--- config.mk ---
export PLATFORM = ihp-sg13g2
export DESIGN_NAME = cont_ascdesc_param_flat
export DESIGN_NICKNAME = d
export VERILOG_FILES = /design/src/rtl/cont_ascdesc_param_if.sv /design/src/rtl/cont_ascdesc_param.sv /design/src/flat_wrapper.sv
export SDC_FILE = /design/constraint.sdc
export NUM_CORES = 1
export LEC_CHECK = 0
export ABC_AREA = 1
export BUFFER_PORTS_ARGS = -buffer_cell sg13g2_buf_2
export CORE_AREA = 18 18 81 84
export DETAILED_ROUTE_END_ITERATION = 10
export DIE_AREA = 0 0 99 102
export PLACE_DENSITY = 0.4
export SLEW_MARGIN = 20
export SYNTH_ARGS = -nofsm -noshare
export SYNTH_HDL_FRONTEND = slang
export SYNTH_SLANG_ARGS = --single-unit
--- constraint.sdc ---
create_clock -name clk -period 1 [get_ports clk]
set_input_delay 0.05 -clock clk [delete_from_list [all_inputs] [get_ports clk]]
set_output_delay 0.05 -clock clk [all_outputs]
set_load 0.02 [all_outputs]
--- src/rtl/cont_ascdesc_param_if.sv ---
// Control and status bundle for the up/down counter.
// The master drives the count controls. The slave returns the count and its flags.
interface cont_ascdesc_param_if #(parameter int WIDTH = 3);
  logic             en;
  logic             updown;
  logic             load;
  logic [WIDTH-1:0] din;
  logic [WIDTH-1:0] Q;
  logic             full;
  logic             empty;
  logic             ovf;
  logic             unf;

  modport master (output en, updown, load, din,
                  input  Q, full, empty, ovf, unf);
  modport slave  (input  en, updown, load, din,
                  output Q, full, empty, ovf, unf);
endinterface

--- src/rtl/cont_ascdesc_param.sv ---
// Up/down counter with a terminal count of MAX, a clamped parallel load, and wrap or saturate behaviour.
// Attempts to count past either limit produce a one-cycle ovf or unf pulse.
module cont_ascdesc_param #(
  parameter int WIDTH = 3,
  parameter int MAX   = 7,
  parameter int WRAP  = 1
) (
  input logic                 clk,
  input logic                 reset,
  cont_ascdesc_param_if.slave bus
);
  localparam logic [WIDTH-1:0] MAXV = WIDTH'(MAX);

  logic [WIDTH-1:0] cnt;
  logic             ovf_r, unf_r;
  logic             at_max, at_zero;

  assign at_max  = (cnt == MAXV);
  assign at_zero = (cnt == '0);

  // The limit compares come before any +1 or -1, so the count never passes MAX, even when MAX is the all-ones value.
  always_ff @(posedge clk) begin
    if (!reset) begin
      cnt   <= '0;
      ovf_r <= 1'b0;
      unf_r <= 1'b0;
    end else begin
      ovf_r <= 1'b0;
      unf_r <= 1'b0;
      if (bus.load) begin
        cnt <= (bus.din > MAXV) ? MAXV : bus.din;
      end else if (bus.en) begin
        if (bus.updown) begin
          if (at_max) begin
            ovf_r <= 1'b1;
            if (WRAP != 0) cnt <= '0;
          end else begin
            cnt <= cnt + 1'b1;
          end
        end else begin
          if (at_zero) begin
            unf_r <= 1'b1;
            if (WRAP != 0) cnt <= MAXV;
          end else begin
            cnt <= cnt - 1'b1;
          end
        end
      end
    end
  end

  assign bus.Q     = cnt;
  assign bus.full  = at_max;
  assign bus.empty = at_zero;
  assign bus.ovf   = ovf_r;
  assign bus.unf   = unf_r;
endmodule

--- src/flat_wrapper.sv ---
// flat-port wrapper written by rule: the top's interface ports become plain ports
module cont_ascdesc_param_flat 
#(
  parameter int WIDTH = 3,
  parameter int MAX   = 7,
  parameter int WRAP  = 1
)
  (clk, reset, bus_en, bus_updown, bus_load, bus_din, bus_Q, bus_full, bus_empty, bus_ovf, bus_unf);
  cont_ascdesc_param_if #(.WIDTH(WIDTH)) bus_i ();
  input logic clk;
  input logic reset;
  input wire logic [$bits(bus_i.en)-1:0] bus_en;
  input wire logic [$bits(bus_i.updown)-1:0] bus_updown;
  input wire logic [$bits(bus_i.load)-1:0] bus_load;
  input wire logic [$bits(bus_i.din)-1:0] bus_din;
  output wire logic [$bits(bus_i.Q)-1:0] bus_Q;
  output wire logic [$bits(bus_i.full)-1:0] bus_full;
  output wire logic [$bits(bus_i.empty)-1:0] bus_empty;
  output wire logic [$bits(bus_i.ovf)-1:0] bus_ovf;
  output wire logic [$bits(bus_i.unf)-1:0] bus_unf;
  assign bus_i.en = bus_en;
  assign bus_i.updown = bus_updown;
  assign bus_i.load = bus_load;
  assign bus_i.din = bus_din;
  assign bus_Q = bus_i.Q;
  assign bus_full = bus_i.full;
  assign bus_empty = bus_i.empty;
  assign bus_ovf = bus_i.ovf;
  assign bus_unf = bus_i.unf;
  cont_ascdesc_param #(.WIDTH(WIDTH), .MAX(MAX), .WRAP(WRAP)) u_core (.clk(clk), .reset(reset), .bus(bus_i));
endmodule
==> impl_metrics.env, run 1 <==
export IMPL_run_status="complete, no violations"
export IMPL_yosysWarnings=1
export IMPL_synth_cell_type_count=14
export IMPL_drtPass1Iterations=3
export IMPL_syn_area_per_cell_um2=14.6
export IMPL_fp_dieH_um=102
export IMPL_antenna_found_initial=0
export IMPL_synth_compound_area_share_pct=13.9
export IMPL_worst_slack_ns=0.186
export IMPL_hold_viol=0
export IMPL_power_density_nw_per_um2=686
export IMPL_cts_hold_buf=0
export IMPL_yosysTopAreaCellShare_pct=49.5
export IMPL_synth_simple_area_share_pct=33.0
export IMPL_grt_usage_pct=2.02
export IMPL_rr_worst_depth=4
export IMPL_grt_metal2_usage_pct=4.09
export IMPL_clock_latency_ns=0.15
export IMPL_ant_nets=0
export IMPL_cp_data_arrival_time_ns=0.84
export IMPL_viasPerCell=5.07
export IMPL_die_w_um=99
export IMPL_metal2_length_um=524
export IMPL_use_metal4_pct=0
export IMPL_layout_common_cells="17 x buf_2, 5 x nand2_1, 5 x dfrbpq_1, 5 x tiehi, 4 x nand3_1"
export IMPL_syn_to_final_growth_pct=38.1
export IMPL_start_util_pct=12.4
export IMPL_irDropWorstVdd_v=0.00410
export IMPL_finalSetupViolCount=0
export IMPL_finalCritPeriodShare_pct=81.4
export IMPL_p_switching_uw=97.3
export IMPL_wl_metal4_um=21
export IMPL_ctsResizeCount=0
export IMPL_rsz0062_at_grt="no"
export IMPL_final_core_util_pct=17.1
export IMPL_p_total_uw=469
export IMPL_timing_fmax_mhz=1230
export IMPL_place_hpwl_mm=1.03
export IMPL_netlist_area_um2=495
export IMPL_cts_setup_buffers=0
export IMPL_grt_pass1_wl_mm=1.99
export IMPL_drc=0
export IMPL_p_seq_share_pct=62.0
export IMPL_synthMuxAreaShare_pct=0
export IMPL_wl_per_cell_um=22.0
export IMPL_synthTopCellsByArea="dfrbpq_1 49%, nand2_1 7.3%, nand3_1 7.3%"
export IMPL_drv_cap=0
export IMPL_drive_gt1_share_pct=32.1
export IMPL_cp_max_fo=8
export IMPL_p_comb_share_pct=13.5
export IMPL_fin_crit_ns=0.814
export IMPL_cell_internal_pwr_uw=371
export IMPL_worst_pin_slew_ns=0.151
export IMPL_tns_ns=0
export IMPL_use_metal3_pct=3.98
export IMPL_layout_commonest_cell="buf_2"
export IMPL_grt_busiest_layer="Metal2"
export IMPL_cts_root_buffer="buf_2"
export IMPL_gr_total_overflow=0
export IMPL_rows=17
export IMPL_worstSetupPathType="reg2reg"
export IMPL_pre_cts_ws_ns=0.196
export IMPL_clock_sinks=5
export IMPL_drv_fanout=0
export IMPL_gp_congestion=0.521
export IMPL_ys_seq_area_share_pct=49.5
export IMPL_drtIter0Drc=25
export IMPL_cts_inserted_buffers=3
export IMPL_fillCellCount=311
export IMPL_p_leak_nw=207
export IMPL_die_area_um2=10100
export IMPL_syn_inst=34
export IMPL_drv_slew=0
export IMPL_slew_headroom_pct=94.0
export IMPL_clockBufferDepth=2
export IMPL_port_buffers=14
export IMPL_fp_coreArea_um2=4010
export IMPL_antenna_diode_count=0
export IMPL_cts_htree_levels=1
export IMPL_clk_pin_slew_ns=0.04
export IMPL_grt_start_max_net_pins=9
export IMPL_clkPwrFrac_pct=24.5
export IMPL_metal3_length_um=684
export IMPL_min_path_type="in2reg"
export IMPL_whs_path_depth=3
export IMPL_ios=15
export IMPL_final_nets=65
export IMPL_grt_pass1_vias=323
export IMPL_tap_cells=0
export IMPL_synth_seq_cells=5
export IMPL_clock_skew_ns=0.00589
export IMPL_critPathLaunchType="flip-flop"
export IMPL_synth_comb_area_leader="simple AND/OR/NAND/NOR gates"
export IMPL_wl_mm=1.23
export IMPL_switching_share_pct=20.7
export IMPL_end_kind="flip-flop"
export IMPL_synthXorXnorAreaFrac_pct=0
export IMPL_dr_total_vias=284
export IMPL_worstPathRequired_ns=1.03
export IMPL_synth_top_area_cell="dfrbpq_1"
export IMPL_cts_tree="built"
==> logic make-up after synthesis <==
logic type | Yosys count
buf+inv | 2
compound gates | 7
flops | 5
simple gates | 19
other cells | 1
==> flip-flops by register name (all words and copies together), names as in the netlist <==
signal,cells
u_core.bus.Q,3
u_core.bus.ovf,1
u_core.bus.unf,1
==> cell usage after synthesis <==
cell / instances
nor2_1: 3
inv_1: 2
tiehi: 1
and2_1: 1
nand2b_1: 1
a21oi_1: 2
o21ai_1: 2
nand2_1: 5
a22oi_1: 3
nand2b_2: 1
nand3_1: 4
nor2b_1: 1
dfrbpq_1: 5
nor3_1: 3
==> stage by stage <==
| step | area (µm²) | cells | hold WS [ns] |
|---|---|---|---|
| 4_1_cts | 684 | 56 | 0.0765 |
| 5_1_grt | 684 | 56 | 0.0815 |
| 6_report | 684 | 56 | 0.0793 |
| 2_1_floorplan | 524 | 38 | 0.141 |
| 3_3_place_gp | 651 | 52 | 0.240 |
| 3_5_place_dp | 651 | 52 | 0.238 |
==> power groups by stage <==
| stage | Sequential (mW) | Combinational (mW) | Clock, mW |
|---|---|---|---|
| floorplan | 0.297 | 0.0304 | 0 |
| global placement | 0.294 | 0.0656 | 0 |
| detailed placement | 0.294 | 0.0641 | 0 |
| CTS | 0.291 | 0.0643 | 0.119 |
| global route | 0.293 | 0.0709 | 0.127 |
| finish | 0.291 | 0.0635 | 0.115 |
==> routing by layer <==
metal,vias to the layer above,part of all wire (%)
Metal5,-,0
Metal4,0,1.7
Metal1,160,-
Metal2,122,43
Metal3,2,56
==> final timing paths <==
path	start	end	slack, ns
setup / recovery	u_core.bus.Q[0]	u_core.bus.Q[2]	0.19
hold / removal	reset	u_core.bus.Q[1]	0.08
setup reg to reg	u_core.bus.Q[0]	u_core.bus.Q[2]	0.19
hold reg to reg	u_core.bus.Q[2]	u_core.bus.unf	0.35
==> critical path, cell delays in order (launching register included) <==
cell      delay [ns]
dfrbpq_1        0.26
nand3_1         0.18
nand3_1         0.08
nand3_1         0.09
a21oi_1         0.07
==> final cells by class <==
cell class	instances	area (µm²)	share of cell area, %
clock buffers	3	27.2	3.98
clock inverters	1	5.44	0.796
inverters	2	10.9	1.59
multi-input cells	26	232	34.0
flip-flops and latches	5	245	35.8
tie cells	5	36.3	5.31
repair buffers	14	127	18.6
No activity file was read; power rests on OpenSTA's default activity.
==> run 2: changes to the inputs <==
--- a/config.mk
+++ b/config.mk
@@ -5,7 +5,7 @@
 export SDC_FILE = /design/constraint.sdc
 export NUM_CORES = 1
 export LEC_CHECK = 0
-export ABC_AREA = 1
+export ABC_AREA = 0
 export BUFFER_PORTS_ARGS = -buffer_cell sg13g2_buf_2
 export CORE_AREA = 18 18 81 84
 export DETAILED_ROUTE_END_ITERATION = 10
==> constraint.sdc (replaced) <==
create_clock -name clk -period 0.8 [get_ports clk]
set_input_delay 0.04 -clock clk [delete_from_list [all_inputs] [get_ports clk]]
set_output_delay 0.04 -clock clk [all_outputs]
set_load 0.02 [all_outputs]
==> run 2 against run 1 <==
Net effect:
- critical endpoint unchanged
- utilization up 0.91 points
- via count fell by 14%
- worst hold slack gained 0.0055 ns
- clock skew about the same
- power rose by 29%
- register-to-register slack lost 0.13 ns
- synthesized cell count decreased by 5.9%
- highest routed layer is now Metal3
- non-clock buffer count rose by 1
- maximum frequency up 9.3%
==> impl_metrics.env, run 2 <==
export IMPL_run_status="complete, no violations"
export IMPL_netlist_area_um2=499
export IMPL_drive_gt1_share_pct=36.4
export IMPL_syn_area_per_cell_um2=15.6
export IMPL_fillCellCount=310
export IMPL_clock_latency_ns=0.14
export IMPL_hold_viol=0
export IMPL_min_to="u_core.bus.Q[2]"
export IMPL_synth_most_common_cell="dfrbpq_1"
export IMPL_cp_max_fo=7
export IMPL_viasPerCell=4.45
export IMPL_rsz0062_at_grt="no"
export IMPL_ios=15
export IMPL_syn_to_final_growth_pct=44.4
export IMPL_fin_cells=55
export IMPL_dp_cells=52
export IMPL_cts_inserted_buffers=3
export IMPL_crit_cells=4
export IMPL_die_w_um=99
export IMPL_worstPathCellList="and3_1 -> o21ai_1 -> xor2_1 -> a21oi_1"
export IMPL_fp_coreArea_um2=4010
export IMPL_slew_headroom_pct=96.0
export IMPL_synth_seq_cells=5
export IMPL_fin_crit_ns=0.745
export IMPL_whs_path_depth=3
export IMPL_antenna_found_initial=0
export IMPL_clk_pin_slew_ns=0.04
export IMPL_reg2reg_to="u_core.bus.Q[2]"
export IMPL_drtPass1Iterations=3
export IMPL_tns_ns=0
export IMPL_min_from="reset"
export IMPL_critPathLaunchType="flip-flop"
export IMPL_synthTopCellsByArea="dfrbpq_1 49%, xnor2_1 5.8%, and2_1 5.5%"
export IMPL_clock_sinks=5
export IMPL_reg2reg_slack_ns=0.06
export IMPL_synth_flop_cell="dfrbpq_1"
export IMPL_slowest_stage="dfrbpq_2"
export IMPL_largest_register_ffs=3
export IMPL_clock_skew_ns=0.00560
export IMPL_cts_root_buffer="buf_2"
export IMPL_crit_buf_inv=0
export IMPL_rr_worst_depth=4
export IMPL_p_leak_nw=205
export IMPL_finalCritPeriodShare_pct=93.1
export IMPL_final_area_um2=720
export IMPL_place_hpwl_mm=1.02
export IMPL_cts_tree="built"
export IMPL_tap_cells=0
export IMPL_drv_slew=0
export IMPL_min_path_type="in2reg"
export IMPL_layout_commonest_cell="buf_2"
export IMPL_grt_start_max_net_pins=7
export IMPL_irDropWorstVdd_v=0.00289
export IMPL_worst_pin_slew_ns=0.101
export IMPL_antenna_diode_count=0
export IMPL_synth_top_cells_by_count="5 x dfrbpq_1, 3 x and2_1, 3 x nand3_1, 3 x nor2_1, 3 x o21ai_1"
export IMPL_die_area_um2=10100
export IMPL_cp_data_arrival_time_ns=0.77
export IMPL_end_kind="flip-flop"
export IMPL_wl_per_cell_um=21.7
export IMPL_yosysTopAreaCellShare_pct=49.1
export IMPL_cts_setup_buffers=0
export IMPL_drtIter0Drc=14
export IMPL_crit_family="flip-flops"
export IMPL_rows=17
export IMPL_cp_slowest_stage_delay_ns=0.24
export IMPL_grt_usage_pct=1.88
export IMPL_drc=0
export IMPL_layout_common_cells="17 x buf_2, 5 x tiehi, 4 x dfrbpq_1"
export IMPL_ant_nets=0
export IMPL_postPlaceCellArea_um2=677
export IMPL_drv_cap=0
export IMPL_gr_total_overflow=0
export IMPL_grt_pass1_vias=278
export IMPL_cts_htree_levels=1
export IMPL_finalSetupViolCount=0
export IMPL_start_util_pct=12.4
export IMPL_gp_congestion=0.470
export IMPL_timing_fmax_mhz=1340
export IMPL_r2r_start="u_core.bus.Q[0]"
export IMPL_fp_dieH_um=102
export IMPL_grt_pass1_wl_mm=1.87
export IMPL_syn_inst=32
export IMPL_yosysWarnings=1
export IMPL_synth_cell_type_count=14
export IMPL_drv_fanout=0
export IMPL_multi_input_area_um2=243
export IMPL_wl_mm=1.19
export IMPL_dr_total_vias=245
export IMPL_power_density_nw_per_um2=838
export IMPL_ys_seq_area_share_pct=49.1
export IMPL_synth_top_area_cell="dfrbpq_1"
export IMPL_worstSetupPathType="reg2reg"
export IMPL_clockBufferDepth=2
export IMPL_p_total_uw=604
export IMPL_final_nets=64
export IMPL_worstPathRequired_ns=0.83
export IMPL_port_buffers=14
export IMPL_ff_latch_area_um2=247
run 2: layer usage:
layer | vias up | routed length (µm) | global-route usage, %
Metal3 | 0 | 571 | 3.49
Metal4 | 0 | 0 | 0
Metal5 | - | 0 | 0
Metal1 | 153 | - | -
Metal2 | 92 | 620 | 4.04
run 2: worst max path at each step:
stage                          startpoint              end  slack (ns)
final                     u_core.bus.Q[0]  u_core.bus.Q[2]        0.06
after global routing      u_core.bus.Q[0]  u_core.bus.Q[2]       0.008
after CTS                 u_core.bus.Q[1]         bus_full        0.01
after detailed placement  u_core.bus.Q[0]  u_core.bus.Q[2]        0.06
after global placement    u_core.bus.Q[0]  u_core.bus.Q[2]        0.09
after floorplan           u_core.bus.Q[0]  u_core.bus.Q[2]     -0.0009
run 2: cells by family after synthesis:
family	count (synthesis)	share of synthesized area [%]
simple gates	17	31.3
flops	5	49.1
xor+xnor	3	8.73
other cells	1	1.45
buf+inv	2	2.18
compound gates	4	7.27
run 2: stage by stage:
step / utilization (%) / worst slack (ns) / hold slack (ns)
2_1_floorplan: - / -0.000896 / 0.127
3_3_place_gp: 16.9 / 0.0866 / 0.239
3_5_place_dp: 16.9 / 0.0647 / 0.237
4_1_cts: 17.7 / 0.0126 / 0.0787
5_1_grt: 18.0 / 0.00814 / 0.0655
6_report: 18.0 / 0.0551 / 0.0849
run 2: worst reg2reg max path, stage delays in order (launching register included):
cell and delay (ns):
dfrbpq_2 0.24, and3_1 0.14, o21ai_1 0.08, xor2_1 0.10, a21oi_1 0.07
run 2: where the power goes:
group / internal [mW] / switching [mW]
logic: 0.0449 / 0.0492
registers: 0.354 / 0.0115
clock network: 0.0773 / 0.0659
run 2: final cells by class:
class / instances / share of cell area (%)
inverters: 2 / 1.51
flip-flops and latches: 5 / 34.3
clock buffers: 3 / 3.78
clock inverters: 1 / 0.756
tie cells: 5 / 5.04
multi-input cells: 24 / 33.8
repair buffers: 15 / 20.9
run 2: repair_timing:
action | CTS | global route
hold buffers | 0 | 0
endpoints found under the hold margin | 0 | 0
gates resized for setup | 1 | 2
endpoints found under the setup margin | 1 | 2
==> run 3: changes to the inputs <==
--- a/config.mk
+++ b/config.mk
@@ -6,11 +6,11 @@
 export NUM_CORES = 1
 export LEC_CHECK = 0
 export ABC_AREA = 0
-export BUFFER_PORTS_ARGS = -buffer_cell sg13g2_buf_2
 export CORE_AREA = 18 18 81 84
 export DETAILED_ROUTE_END_ITERATION = 10
 export DIE_AREA = 0 0 99 102
-export PLACE_DENSITY = 0.4
+export DONT_BUFFER_PORTS = 1
+export PLACE_DENSITY = 0.36
 export SLEW_MARGIN = 20
 export SYNTH_ARGS = -nofsm -noshare
 export SYNTH_HDL_FRONTEND = slang
==> constraint.sdc (replaced) <==
create_clock -name clk -period 0.95 [get_ports clk]
set_input_delay 0.0475 -clock clk [delete_from_list [all_inputs] [get_ports clk]]
set_output_delay 0.0475 -clock clk [all_outputs]
set_load 0.02 [all_outputs]
==> run 3 against run 2 <==
Net effect:
- wire length decreased by 1.3%
- critical path type is now reg2out
- utilization decreased by 2.8 points
- via count decreased by 5.7%
- non-clock buffer count decreased by 10
==> impl_metrics.env, run 3 (synthesis gave the netlist of run 2 again) <==
export IMPL_run_status="complete, no violations"
export IMPL_end_kind="output pin"
export IMPL_wl_mm=1.18
export IMPL_gr_total_overflow=0
export IMPL_whs_ns=0.0271
export IMPL_slew_headroom_pct=93.1
export IMPL_cell_internal_pwr_uw=384
export IMPL_grt_pass1_vias=268
export IMPL_drtIter0Drc=17
export IMPL_clockBufferDepth=2
export IMPL_rsz0062_at_grt="no"
export IMPL_slowest_stage="dfrbpq_1"
export IMPL_fp_coreArea_um2=4010
export IMPL_hold_viol=0
export IMPL_clock_sinks=5
export IMPL_cts_tree="built"
export IMPL_p_comb_share_pct=10.5
export IMPL_finalCritPeriodShare_pct=91.6
export IMPL_cp_slowest_stage_delay_ns=0.24
export IMPL_fillCellCount=305
export IMPL_cp_max_fo=5
export IMPL_grt_start_max_net_pins=7
export IMPL_worst_slack_ns=0.0796
export IMPL_p_leak_nw=212
export IMPL_fin_cells=45
export IMPL_viasPerCell=5.13
export IMPL_start_util_pct=12.4
export IMPL_clkPwrFrac_pct=25.3
export IMPL_critPathLaunchType="flip-flop"
export IMPL_pre_cts_ws_ns=0.178
export IMPL_drv_cap=0
export IMPL_port_buffers=0
export IMPL_fp_dieH_um=102
export IMPL_drv_fanout=0
export IMPL_antenna_diode_count=0
export IMPL_gp_congestion=0.461
export IMPL_switching_share_pct=20.2
export IMPL_syn_to_final_growth_pct=22.2
export IMPL_tns_ns=0
export IMPL_worstPathRequired_ns=0.90
export IMPL_ant_nets=0
export IMPL_dp_cells=40
export IMPL_cp_data_arrival_time_ns=0.82
export IMPL_antenna_found_initial=0
export IMPL_clk_pin_slew_ns=0.04
export IMPL_layout_common_cells="5 x buf_2, 5 x dfrbpq_1, 5 x tiehi"
export IMPL_wl_metal4_um=0
export IMPL_largest_register_ffs=3
export IMPL_wl_per_cell_um=26.1
export IMPL_cts_inserted_buffers=3
export IMPL_die_area_um2=10100
export IMPL_worstPathCellList="buf_2 -> and3_1 -> buf_1"
export IMPL_clock_latency_ns=0.14
export IMPL_p_total_uw=482
export IMPL_crit_family="buffers and inverters"
export IMPL_final_core_util_pct=15.2
export IMPL_clock_skew_ns=0.00807
export IMPL_drv_slew=0
export IMPL_drtPass1Iterations=2
export IMPL_grt_pass1_wl_mm=1.84
export IMPL_timing_fmax_mhz=1150
export IMPL_ios=15
export IMPL_dr_total_vias=231
export IMPL_grt_usage_pct=1.90
export IMPL_final_nets=54
export IMPL_metal2_length_um=576
export IMPL_worstSetupPathType="reg2out"
export IMPL_finalSetupViolCount=0
export IMPL_reg2reg_slack_ns=0.19
export IMPL_crit_buf_inv=2
export IMPL_tap_cells=0
export IMPL_cts_htree_levels=1
export IMPL_postPlaceCellArea_um2=557
export IMPL_drive_gt1_share_pct=11.1
export IMPL_final_area_um2=610
export IMPL_drc=0
export IMPL_p_seq_share_pct=64.2
export IMPL_irDropWorstVdd_v=0.00149
export IMPL_p_switching_uw=97.5
export IMPL_highest_layer="Metal3"
export IMPL_min_path_type="in2reg"
export IMPL_fin_crit_ns=0.870
export IMPL_cts_root_buffer="buf_2"
export IMPL_worst_pin_slew_ns=0.173
export IMPL_rows=17
export IMPL_metal3_length_um=600
export IMPL_power_density_nw_per_um2=791
export IMPL_cts_setup_buffers=0
export IMPL_die_w_um=99
run 3: metal layers:
metal	vias up	global-route usage [%]
Metal1	134	-
Metal2	97	3.90
Metal3	0	3.68
Metal4	0	0
Metal5	-	0
run 3: path summary, 6_finish.rpt:
kind,from,end,cells past startpoint
worst max register to register,u_core.bus.Q[0],u_core.bus.Q[2],4
worst max-delay path,u_core.bus.Q[0],bus_full,3
worst min-delay path,bus_din[2],u_core.bus.Q[2],2
worst min register to register,u_core.bus.Q[1],u_core.bus.Q[1],2
run 3: area by class of cell:
class	instances	area, µm²	share of cell area, %
clock buffers	3	27.2	4.46
clock inverters	1	5.44	0.893
inverters	2	10.9	1.79
multi-input cells	24	236	38.7
flip-flops and latches	5	245	40.2
tie cells	5	36.3	5.95
repair buffers	5	49.0	8.04
run 3: power by group through the flow:
| stage | logic (mW) | clock network (mW) | registers, mW |
|---|---|---|---|
| after floorplan | 0.0299 | 0 | 0.315 |
| after global placement | 0.0465 | 0 | 0.313 |
| after detailed placement | 0.0464 | 0 | 0.313 |
| after CTS | 0.0498 | 0.127 | 0.310 |
| after global routing | 0.0583 | 0.144 | 0.311 |
| final | 0.0506 | 0.122 | 0.310 |
run 3: what timing repair did:
action	in CTS	in global routing
hold buffers	1	0
setup endpoints to repair	0	1
resized for setup	0	2
hold endpoints to repair	2	0
run 3: worst register-to-register path: stages (launching register included):
cell and delay (ns):
dfrbpq_1 0.24, and3_1 0.15, o21ai_1 0.08, xor2_1 0.10, a21oi_1 0.08
